[src/rtl/hazard_fwd_ctrl.sv]
// Decode-side hazard/forwarding controller: per-source operand resolution against
// NFWD in-flight producers, load-use stall, redirect flush sequencing and a stall counter.

module hazard_fwd_src #(
    parameter int XLEN  = 32,
    parameter int REGAW = 5,
    parameter int NFWD  = 3
) (
    input  logic [REGAW-1:0]      src,
    input  logic                  use_src,
    input  logic [XLEN-1:0]       rdata,
    input  logic [NFWD-1:0]       prod_valid,
    input  logic [NFWD-1:0]       prod_wen,
    input  logic [NFWD-1:0]       prod_ready,
    input  logic [NFWD*REGAW-1:0] prod_rd,
    input  logic [NFWD*XLEN-1:0]  prod_data,
    output logic [XLEN-1:0]       opnd,
    output logic                  fwd,
    output logic                  pend
);
    // Walk oldest to youngest so the youngest match is the last one written.
    always_comb begin
        opnd = rdata;
        fwd  = 1'b0;
        pend = 1'b0;
        for (int i = NFWD - 1; i >= 0; i--) begin
            if (prod_valid[i] && prod_wen[i] && use_src && (src != '0) &&
                (prod_rd[i*REGAW +: REGAW] == src)) begin
                fwd  = prod_ready[i];
                pend = !prod_ready[i];
                opnd = prod_ready[i] ? prod_data[i*XLEN +: XLEN] : rdata;
            end
        end
    end
endmodule

module hazard_fwd_ctrl #(
    parameter int XLEN      = 32,
    parameter int REGAW     = 5,
    parameter int NFWD      = 3,
    parameter int FLUSH_CYC = 2,
    parameter int CNTW      = 16
) (
    input  logic                  clk,
    input  logic                  rst,
    input  logic                  dec_valid,
    input  logic [REGAW-1:0]      dec_rs1,
    input  logic [REGAW-1:0]      dec_rs2,
    input  logic                  dec_use_rs1,
    input  logic                  dec_use_rs2,
    input  logic [XLEN-1:0]       dec_rdata_a,
    input  logic [XLEN-1:0]       dec_rdata_b,
    input  logic [NFWD-1:0]       prod_valid,
    input  logic [NFWD-1:0]       prod_wen,
    input  logic [NFWD*REGAW-1:0] prod_rd,
    input  logic [NFWD-1:0]       prod_ready,
    input  logic [NFWD*XLEN-1:0]  prod_data,
    input  logic                  redirect,
    output logic [XLEN-1:0]       opnd_a,
    output logic [XLEN-1:0]       opnd_b,
    output logic                  fwd_a,
    output logic                  fwd_b,
    output logic                  stall,
    output logic                  flush,
    output logic [CNTW-1:0]       stall_cnt
);
    typedef enum logic {IDLE, FLUSH} state_t;

    localparam logic [3:0] RELOAD = 4'(FLUSH_CYC - 1);

    logic [1:0][REGAW-1:0] src;
    logic [1:0]            use_src;
    logic [1:0][XLEN-1:0]  rdata;
    logic [1:0][XLEN-1:0]  opnd;
    logic [1:0]            fwd;
    logic [1:0]            pend;

    state_t     state;
    logic [3:0] flush_cnt;

    assign src     = {dec_rs2, dec_rs1};
    assign use_src = {dec_use_rs2, dec_use_rs1};
    assign rdata   = {dec_rdata_b, dec_rdata_a};

    for (genvar s = 0; s < 2; s++) begin : g_src
        hazard_fwd_src #(.XLEN(XLEN), .REGAW(REGAW), .NFWD(NFWD)) u_src (
            .src        (src[s]),
            .use_src    (use_src[s]),
            .rdata      (rdata[s]),
            .prod_valid (prod_valid),
            .prod_wen   (prod_wen),
            .prod_ready (prod_ready),
            .prod_rd    (prod_rd),
            .prod_data  (prod_data),
            .opnd       (opnd[s]),
            .fwd        (fwd[s]),
            .pend       (pend[s])
        );
    end

    assign opnd_a = opnd[0];
    assign opnd_b = opnd[1];
    assign fwd_a  = fwd[0];
    assign fwd_b  = fwd[1];

    // The redirect cycle itself flushes combinationally; FLUSH covers the tail.
    assign flush = redirect | (state == FLUSH);
    assign stall = !rst & dec_valid & (|pend) & !flush;

    always_ff @(posedge clk or posedge rst) begin
        if (rst) begin
            state     <= IDLE;
            flush_cnt <= 4'd0;
        end else if (redirect) begin
            state     <= (RELOAD == 4'd0) ? IDLE : FLUSH;
            flush_cnt <= RELOAD;
        end else if (state == FLUSH) begin
            if (flush_cnt <= 4'd1) begin
                state     <= IDLE;
                flush_cnt <= 4'd0;
            end else begin
                flush_cnt <= flush_cnt - 4'd1;
            end
        end
    end

    always_ff @(posedge clk or posedge rst) begin
        if (rst)
            stall_cnt <= '0;
        else if (stall && (stall_cnt != '1))
            stall_cnt <= stall_cnt + CNTW'(1);
    end
endmodule

[config.mk]
export PLATFORM = ihp-sg13g2
export DESIGN_NAME = hazard_fwd_ctrl
export DESIGN_NICKNAME = d
export VERILOG_FILES = /design/src/rtl/hazard_fwd_ctrl.sv
export SDC_FILE = /design/constraint.sdc
export NUM_CORES = 1
export LEC_CHECK = 0
export BUFFER_PORTS_ARGS = -buffer_cell sg13g2_buf_2
export CORE_MARGIN = 17
export CORE_UTILIZATION = 45
export DETAILED_ROUTE_END_ITERATION = 10
export PLACE_DENSITY_LB_ADDON = 0.08
export REMOVE_ABC_BUFFERS = 1
export SLEW_MARGIN = 20
export SYNTH_ARGS = -nofsm -noshare
export SYNTH_HDL_FRONTEND = slang
export SYNTH_SLANG_ARGS = --single-unit
[constraint.sdc]
create_clock -name clk -period 1.9 [get_ports clk]
set_input_delay 0.285 -clock clk [delete_from_list [all_inputs] [get_ports clk]]
set_output_delay 0.285 -clock clk [all_outputs]
set_load 0.01 [all_outputs]
==> metrics.txt, run 1 <==
crit path DAT 1.76 ns; RSZ-0062 raised after global routing true; register area 1030 µm²; all-layer global routing usage 0.136; ANT cells 0; Placed Area 10500 µm²; vias 6117; die width 159 µm; VDD IR max 8060 µV; cell count after synthesis 669; area fraction of the dominant cell type after synthesis 0.213; Crit Path Category input port to output port; Synth Area per Inst 10.5 µm²; final max-slew violation count 0; total die area 25300 µm²; worst reg2reg path endpoint stall_cnt[2]; Final GP Congestion 0.616; Worst R2R Path Depth 9; Cell Pwr Density 113 nW/µm²; Mapped Area 7030 µm²; CTS clk-pin slew, worst paths 0.04 ns; CTS sink count 21; CTS tree built; Comb pwr share 0.383; main flop type after synthesis dfrbpq_1; critical path startpoint dec_rs2[0]; max-fanout violation count 0; Worst-Margin Slew 0.226 ns; Setup violations, final 63; Yosys warning total 1; share of cells above drive strength 1 0.377; Worst Skew 0.00394 ns; Lkg Pwr 321 nW; FF-to-FF Start stall_cnt[0]; post-route setup slack -0.141 ns; Commonest cells post-synth nand3_1, nand2_1, nor2b_1; Final nets 1257; first-pass GRT wire length 41000 µm; H-tree lvl count 2; CTS buffer count 5; Seq pwr share 0.463; area of the multi-input gates 5430 µm²; Hold Fails Final Rpt 0; largest net degree at the start of global routing 9; Switching Share 0.249; mux contribution to synthesized area 0.00774; Yosys cell types 31; sequential area share after synthesis 0.146; initial antenna violation count 0; Area Overhead vs Synth 63.1%; hpwl dp 22400 µm; Startpoint Class input port; Routed WL 27300 µm; # Taps 0; Yosys reg bits 21; Initial Util 0.468; design area 11500 µm²; non-filler cells, final 1058; die height 159 µm; Iteration-0 DRC Markers 392; min Tclk post-route 2.04 ns; xor/xnor share of the synthesized area 0.0846; Compound-Gate Fraction of Synth Area 0.171; main combinational cell family by area after synthesis simple AND/OR/NAND/NOR gates; core footprint 15000 µm²; Net Sw Power 0.321 mW; Remaining Overflow, GRT 0; clock tree buffer depth 2; Root Buffer Master buf_4; Area contributors post-synth nand3_1, dfrbpq_1, nor2b_1, nand2_1, a21o_1; drt pass-1 iters 4; Worst Path Required 1.62 ns; Max Freq 0.490 GHz; Filler cells 725; maxcap violations 0; CP endpoint opnd_b[15]; P_int 0.969 mW; most frequent cell after synthesis nand3_1; routed len/inst 25.8 µm; vias in the first global route 6109; PortBufs 283; DR vias/cell 5.78; insertion delay to the later sink of the worst-skew pair 0.19 ns; CP Capture Type output port; Min-Delay Path Class input port to register; fraction of the mapped netlist area in simple logic gates 0.488; area leader, netlist nand3_1; DRT antenna net count 0; I/O pin total 284; max_slew headroom 0.910; Tot Pwr 1.29 mW; failing checks negative setup slack; R2R Setup Slk 0.26 ns; clock network power share 0.154; Placed Cells 1030; FP Rows 32; status complete, but fails checks; largest fanout on the critical path 7; DRC 0; crit share post-route 1.07
power groups by stage:
stage	Clock, mW	Sequential [mW]	Combinational, mW
6_report	0.199	0.598	0.494
5_1_grt	0.222	0.597	0.529
4_1_cts	0.202	0.598	0.466
3_5_place_dp	0	0.605	0.445
3_3_place_gp	0	0.605	0.432
2_1_floorplan	0	0.605	0.143
critical path: stages:
cell     delay (ns)
buf_2          0.08
xor2_1         0.11
nor4_2         0.15
nand4_1        0.16
nor4_2         0.18
buf_2          0.12
buf_2          0.09
buf_8          0.09
buf_2          0.08
nand3_1        0.08
nand2_1        0.07
a21oi_2        0.08
o21ai_1        0.06
buf_2          0.11
routing by layer:
layer / track usage / share of wire / wire length [µm] / up-vias
Metal1: - / - / - / 3066
Metal3: 0.214 / 0.44 / 11900 / 286
Metal2: 0.340 / 0.50 / 13800 / 2761
Metal4: 0.00711 / 0.060 / 1640 / 4
Metal5: 0 / 0.00015 / 4 / -
state kept, by name, indices dropped and copies added, names as in the netlist:
register,flops
stall_cnt,16
state,1
flush_cnt,4
metrics by stage:
step	setup TNS [ns]	hold WS (ns)	utilization	setup slack (ns)
floorplan	-154.93	0.272	-	-2.41
global placement	-6.13	0.280	0.698	-0.119
detailed placement	-7.62	0.286	0.699	-0.136
CTS	-0.999	0.253	0.736	-0.0489
global route	-11.65	0.247	0.763	-0.248
finish	-4.06	0.253	0.763	-0.141
cell families (layout without fill, tap and decap cells):
kind of cell           after synthesis  after routing
multiplexers                         3              3
buffers and inverters              103            492
AND/OR/NAND/NOR                    385            385
AO/OA/AOI/OAI                      116            116
flip-flops                          21             21
XOR/XNOR                            41             41
area by class of cell:
type                            count  share of cell area
Inverter                           42              0.0202
Clock buffer                        5             0.00633
Clock inverter                      3             0.00142
Timing Repair Buffer              442               0.409
Sequential cell                    21              0.0897
Multi-Input combinational cell    545               0.473
worst min path at each step:
stage,startpoint,end,cells after the start
after floorplan,flush_cnt[3],flush_cnt[3],2
final,redirect,flush_cnt[2],2
after CTS,redirect,flush_cnt[2],2
after global placement,stall_cnt[10],stall_cnt[10],1
after global routing,redirect,flush_cnt[2],2
after detailed placement,stall_cnt[7],stall_cnt[7],1
cells in the final DEF, fill, tap and decap left out, drive strengths merged, types with 2 or more instances in the layout:
cell	synthesis	routed
a22oi	3	3
nor3	3	3
and4	6	6
or3	2	2
or2	2	2
nand3	165	165
dfrbpq	21	21
o21ai	38	38
and2	4	4
a21oi	39	39
nor2b	65	65
a21o	34	34
xor2	18	18
nor2	36	36
and3	5	5
nand4	9	9
nor4	8	8
inv	42	45
mux2	3	3
a221oi	2	2
nand2	75	75
buf	61	447
xnor2	23	23
nand2b	3	3
timing repair:
item	CTS	global route
setup buffers	8	17
setup endpoints to repair	67	67
gates resized for setup	51	45
hold buffers	0	0
pin swaps	54	54
(Power assumes the default switching activity.)
==> run 2: changes to the inputs <==
==> constraint.sdc (replaced) <==
create_clock -name clk -period 1.9 [get_ports clk]
set_input_delay 0 -clock clk [delete_from_list [all_inputs] [get_ports clk]]
set_output_delay 0 -clock clk [all_outputs]
set_load 0.01 [all_outputs]
==> metrics.txt, run 2 (synthesized netlist as in run 1, its figures left out) <==
status finished clean; insertion delay to the later sink of the worst-skew pair 0.19 ns (about the same); Top reg by flops stall_cnt; die height 159 µm (unchanged); H-tree lvl count 2 (unchanged); hold_ws 0.124 ns (-0.129 ns); most frequent cells in the layout buf_2, nand3_1, buf_1; P_int 0.928 mW (-4.3%); I/O pin total 284 (unchanged); DR vias/cell 5.67 (-1.9%); Comb pwr share 0.350 (-0.033); vias in the first global route 5572 (-8.8%); # Taps 0 (unchanged); Hold Fails Final Rpt 0 (unchanged); Final GP Congestion 0.628 (+2.1%); CTS clk-pin slew, worst paths 0.04 ns (about the same); non-filler cells, final 983 (-7.1%); Startpoint Class input port; share of cells above drive strength 1 0.305 (-0.0719); total die area 25300 µm² (unchanged); Seq pwr share 0.482 (+0.019); Largest regs stall_cnt (16), flush_cnt (4), state (1); commonest non-fill, non-tap cell in the layout buf_2; all-layer global routing usage 0.128 (-0.00857); hold path start dec_valid; crit share post-route 0.912 (-0.162); maxcap violations 0 (unchanged); Area Overhead vs Synth 40.4%; Worst Skew 0.00304 ns (-0.000894 ns); PortBufs 283 (unchanged); die width 159 µm (unchanged); FP Rows 32 (unchanged); critical path startpoint dec_rs1[0]; Post-CTS Repair Setup Buffers 0 (-8); max-fanout violation count 0 (unchanged); final max-slew violation count 0 (unchanged); crit path DAT 1.73 ns (-0.03 ns); first-pass GRT wire length 37800 µm (-7.8%); CP Capture Type output port; Placed Cells 974 (-5.4%); ANT cells 0 (unchanged); Root Buffer Master buf_4; initial antenna violation count 0 (unchanged); core footprint 15000 µm² (unchanged); Switching Share 0.251 (+0.00270); Crit Path Category input port to output port; Final Core Density 0.656 (-0.106); max_slew headroom 0.838 (-0.0717); routed len/inst 25.5 µm (-1.4%); FF-to-FF Start stall_cnt[1]; Cell Pwr Density 126 nW/µm² (+12%); CTS tree built; Worst Path Required 1.90 ns (+0.28 ns); post-place setup slack 0.168 ns (+0.305 ns); CTS sink count 21 (unchanged); largest fanout on the critical path 8 (+1); post-route setup slack 0.166 ns (+0.307 ns); clock tree buffer depth 2 (unchanged); Initial Util 0.468 (unchanged); Tot Pwr 1.24 mW (-3.9%); Largest register FFs 16 (unchanged); VDD IR max 4120 µV (-49%); clock network power share 0.169 (+0.015); Iteration-0 DRC Markers 328 (-16%); min Tclk post-route 1.73 ns (-0.307 ns); Final nets 1182 (-6.0%); drt pass-1 iters 5 (+1); Remaining Overflow, GRT 0 (unchanged); vias 5573 (-8.9%); Setup violations, final 0 (-100%); DRC 0 (unchanged); Min-Delay Path Class input port to register; Max Freq 0.577 GHz (+18%); Lkg Pwr 374 nW (+17%); hpwl dp 22000 µm (-2.0%); RSZ-0062 raised after global routing false; Routed WL 25000 µm (-8.4%); largest net degree at the start of global routing 9 (unchanged); DRT antenna net count 0 (unchanged); Worst-Margin Slew 0.406 ns (+0.180 ns); Net Sw Power 0.312 mW (-2.9%); CTS buffer count 5 (unchanged)
-- run 2: repair_timing --
item                                   CTS  global route
endpoints found under the hold margin    3             0
hold buffers                             1             0
setup endpoints to repair                0            11
resized for setup                        0             2
-- run 2: layer usage --
layer   track usage  vias to the layer above  wire length [µm]
Metal5            0                        -                31
Metal4      0.00373                        5              1050
Metal3        0.216                      179             11800
Metal2        0.301                     2482             12100
Metal1            -                     2907                 -
-- run 2: layout make-up --
class / instances / area, µm²
Clock buffer: 5 / 72.6
Sequential cell: 21 / 1030
Clock inverter: 3 / 16.3
Multi-Input combinational cell: 545 / 5290
Fill cell: 866 / 5170
Timing Repair Buffer: 367 / 3240
Inverter: 42 / 229
-- run 2: path summary, 6_finish.rpt --
check | endpoint | slack [ns] | depth (start not counted)
min reg2reg | stall_cnt[4] | 0.30 | 1
max reg2reg | stall_cnt[7] | 0.18 | 9
max | opnd_a[4] | 0.17 | 12
min in group asynchronous | stall_cnt[10] | 0.26 | 3
min | stall_cnt[11] | 0.12 | 5
max in group asynchronous | stall_cnt[2] | 1.34 | 4
-- run 2: worst max-delay path, cell delays in order --
cell and delay, ns:
buf_2 0.09, xor2_1 0.11, nor4_1 0.24, and4_1 0.23
buf_1 0.19, buf_1 0.21, buf_1 0.18, nand3_1 0.11
nand3_1 0.06, nor2b_1 0.14, a21o_1 0.10, buf_2 0.08
-- run 2: per-stage QoR --
step	area (µm²)	TNS [ns]
global placement	9760	0
finish	9870	0
detailed placement	9760	0
CTS	9870	0
global route	9870	0
floorplan	6540	-112.18
-- run 2: power groups by stage --
stage	Sequential [mW]	Clock [mW]	Combinational (mW)
final	0.597	0.209	0.433
after global routing	0.597	0.232	0.468
after CTS	0.597	0.209	0.430
after detailed placement	0.605	0	0.428
after global placement	0.605	0	0.418
after floorplan	0.605	0	0.143
==> run 3: changes to the inputs <==
Settings changed: CORE_UTILIZATION 45 to 40.
==> metrics.txt, run 3 (synthesized netlist as in run 1, its figures left out) <==
Remaining Overflow, GRT 0 (unchanged); CTS tree built; commonest non-fill, non-tap cell in the layout buf_2; max-fanout violation count 0 (unchanged); Setup violations, final 0 (unchanged); CTS sink count 21 (unchanged); FF-to-FF Start stall_cnt[1]; RSZ-0062 raised after global routing false; Iteration-0 DRC Markers 264 (-20%); Hold Fails Final Rpt 0 (unchanged); DRT antenna net count 0 (unchanged); Startpoint Class register; ANT cells 0 (unchanged); routed len/inst 25.8 µm (+1.2%); Area Overhead vs Synth 39.8%; Max Freq 0.581 GHz (+0.72%); crit-path max cell delay 0.24 ns (about the same); core footprint 17000 µm² (+13%); CTS buffer count 5 (unchanged); DRC 0 (unchanged); Cell Pwr Density 125 nW/µm² (-0.24%); Initial Util 0.415 (-0.0531); Crit Path Category register to register; FP Rows 34 (+6.3%); critical path startpoint stall_cnt[1]; Final nets 1183 (+0.085%); hold_ws 0.150 ns (+0.0255 ns); Worst Path Required 1.95 ns (+0.05 ns); vias in the first global route 5649 (+1.4%); crit path DAT 1.77 ns (+0.04 ns); first-pass GRT wire length 38300 µm (+1.4%); Tot Pwr 1.23 mW (-0.64%); all-layer global routing usage 0.119 (-0.00895); Top reg by flops stall_cnt; hpwl dp 22200 µm (+0.95%); CP Buf/Inv Count 1 (-4); crit share post-route 0.906 (-0.00656); Final GP Congestion 0.624 (-0.75%); min Tclk post-route 1.72 ns (-0.0125 ns); initial antenna violation count 0 (unchanged); clock tree buffer depth 2 (unchanged); maxcap violations 0 (unchanged); CP Capture Type register; # Taps 0 (unchanged); DR vias/cell 5.69 (+0.31%); worst-path cell chain and4_1 -> and2_1 -> and4_1 -> and4_1 -> a21o_1 -> a21oi_2 -> buf_1 -> nand4_1 -> xnor2_1; slowest library cell on the worst path dfrbpq_1; CTS clk-pin slew, worst paths 0.04 ns (about the same); Min-Delay Path Class input port to async pin; Placed Cells 975 (+0.10%); insertion delay to the later sink of the worst-skew pair 0.19 ns (about the same); Worst-Margin Slew 0.258 ns (-0.148 ns); status finished clean; die width 167 µm (+4.8%); Routed WL 25400 µm (+1.3%); Largest register FFs 16 (unchanged); Lkg Pwr 483 nW (+29%); Worst Skew 0.00372 ns (+0.000671 ns); I/O pin total 284 (unchanged); Largest regs stall_cnt (16), flush_cnt (4), state (1); largest fanout on the critical path 8 (unchanged); H-tree lvl count 2 (unchanged); max_slew headroom 0.897 (+0.0590); Root Buffer Master buf_4; PortBufs 283 (unchanged); Crit path top cell by count and4_1; largest net degree at the start of global routing 9 (unchanged); final max-slew violation count 0 (unchanged); drt pass-1 iters 4 (-1); total die area 27800 µm² (+9.8%); most frequent cells in the layout buf_2, nand3_1, buf_1; vias 5596 (+0.41%); VDD IR max 1210 µV (-71%); share of cells above drive strength 1 0.303 (-0.00234); die height 167 µm (+4.8%); non-filler cells, final 984 (+0.10%); Crit path max-delay family simple AND/OR/NAND/NOR gates
==> run 3: cell types whose count changed in the layout (fill, tap and decap cells not counted), sizes merged <==
cell | before | now
buf | 371 | 372
==> run 3: layer usage <==
| metal | share of wire | GRT usage | wire, µm | up-vias |
|---|---|---|---|---|
| Metal1 | - | - | - | 2915 |
| Metal2 | 0.50 | 0.292 | 12700 | 2511 |
| Metal3 | 0.47 | 0.194 | 11800 | 170 |
| Metal4 | 0.032 | 0 | 822 | 0 |
| Metal5 | 0 | 0 | 0 | - |
==> run 3: final cells by class <==
| class | instances | area [µm²] |
|---|---|---|
| flip-flops and latches | 21 | 1030 |
| fillers | 1079 | 7130 |
| clock inverters | 3 | 16.3 |
| clock buffers | 5 | 72.6 |
| repair buffers | 368 | 3200 |
| inverters | 42 | 229 |
| multi-input cells | 545 | 5290 |
==> run 3: final timing paths <==
check / to / slack (ns) / cells after the start
max: stall_cnt[3] / 0.18 / 9
max in group asynchronous: stall_cnt[12] / 1.31 / 4
min: flush_cnt[3] / 0.15 / 2
min reg2reg: stall_cnt[10] / 0.30 / 1
max reg2reg: stall_cnt[3] / 0.18 / 9
min in group clk: stall_cnt[11] / 0.15 / 5
==> run 3: report_power, final <==
group / switching (mW) / total (mW) / internal (mW)
Sequential: 0.00233 / 0.598 / 0.595
Combinational: 0.202 / 0.432 / 0.230
Clock: 0.101 / 0.203 / 0.102
Total: 0.305 / 1.23 / 0.927
==> run 3: what timing repair did <==
| action | CTS | global route |
|---|---|---|
| resized for setup | 0 | 0 |
| setup buffers | 0 | 0 |
| hold buffers | 1 | 0 |
| hold endpoints to repair | 3 | 0 |
==> run 3: through the flow <==
stage / TNS (ns) / cell area [µm²] / worst slack [ns] / util
2_1_floorplan: -112.18 / 6540 / -1.84 / -
3_3_place_gp: 0 / 9730 / 0.239 / 0.573
3_5_place_dp: 0 / 9730 / 0.170 / 0.573
4_1_cts: 0 / 9830 / 0.182 / 0.580
5_1_grt: 0 / 9830 / 0.0166 / 0.580
6_report: 0 / 9830 / 0.179 / 0.580
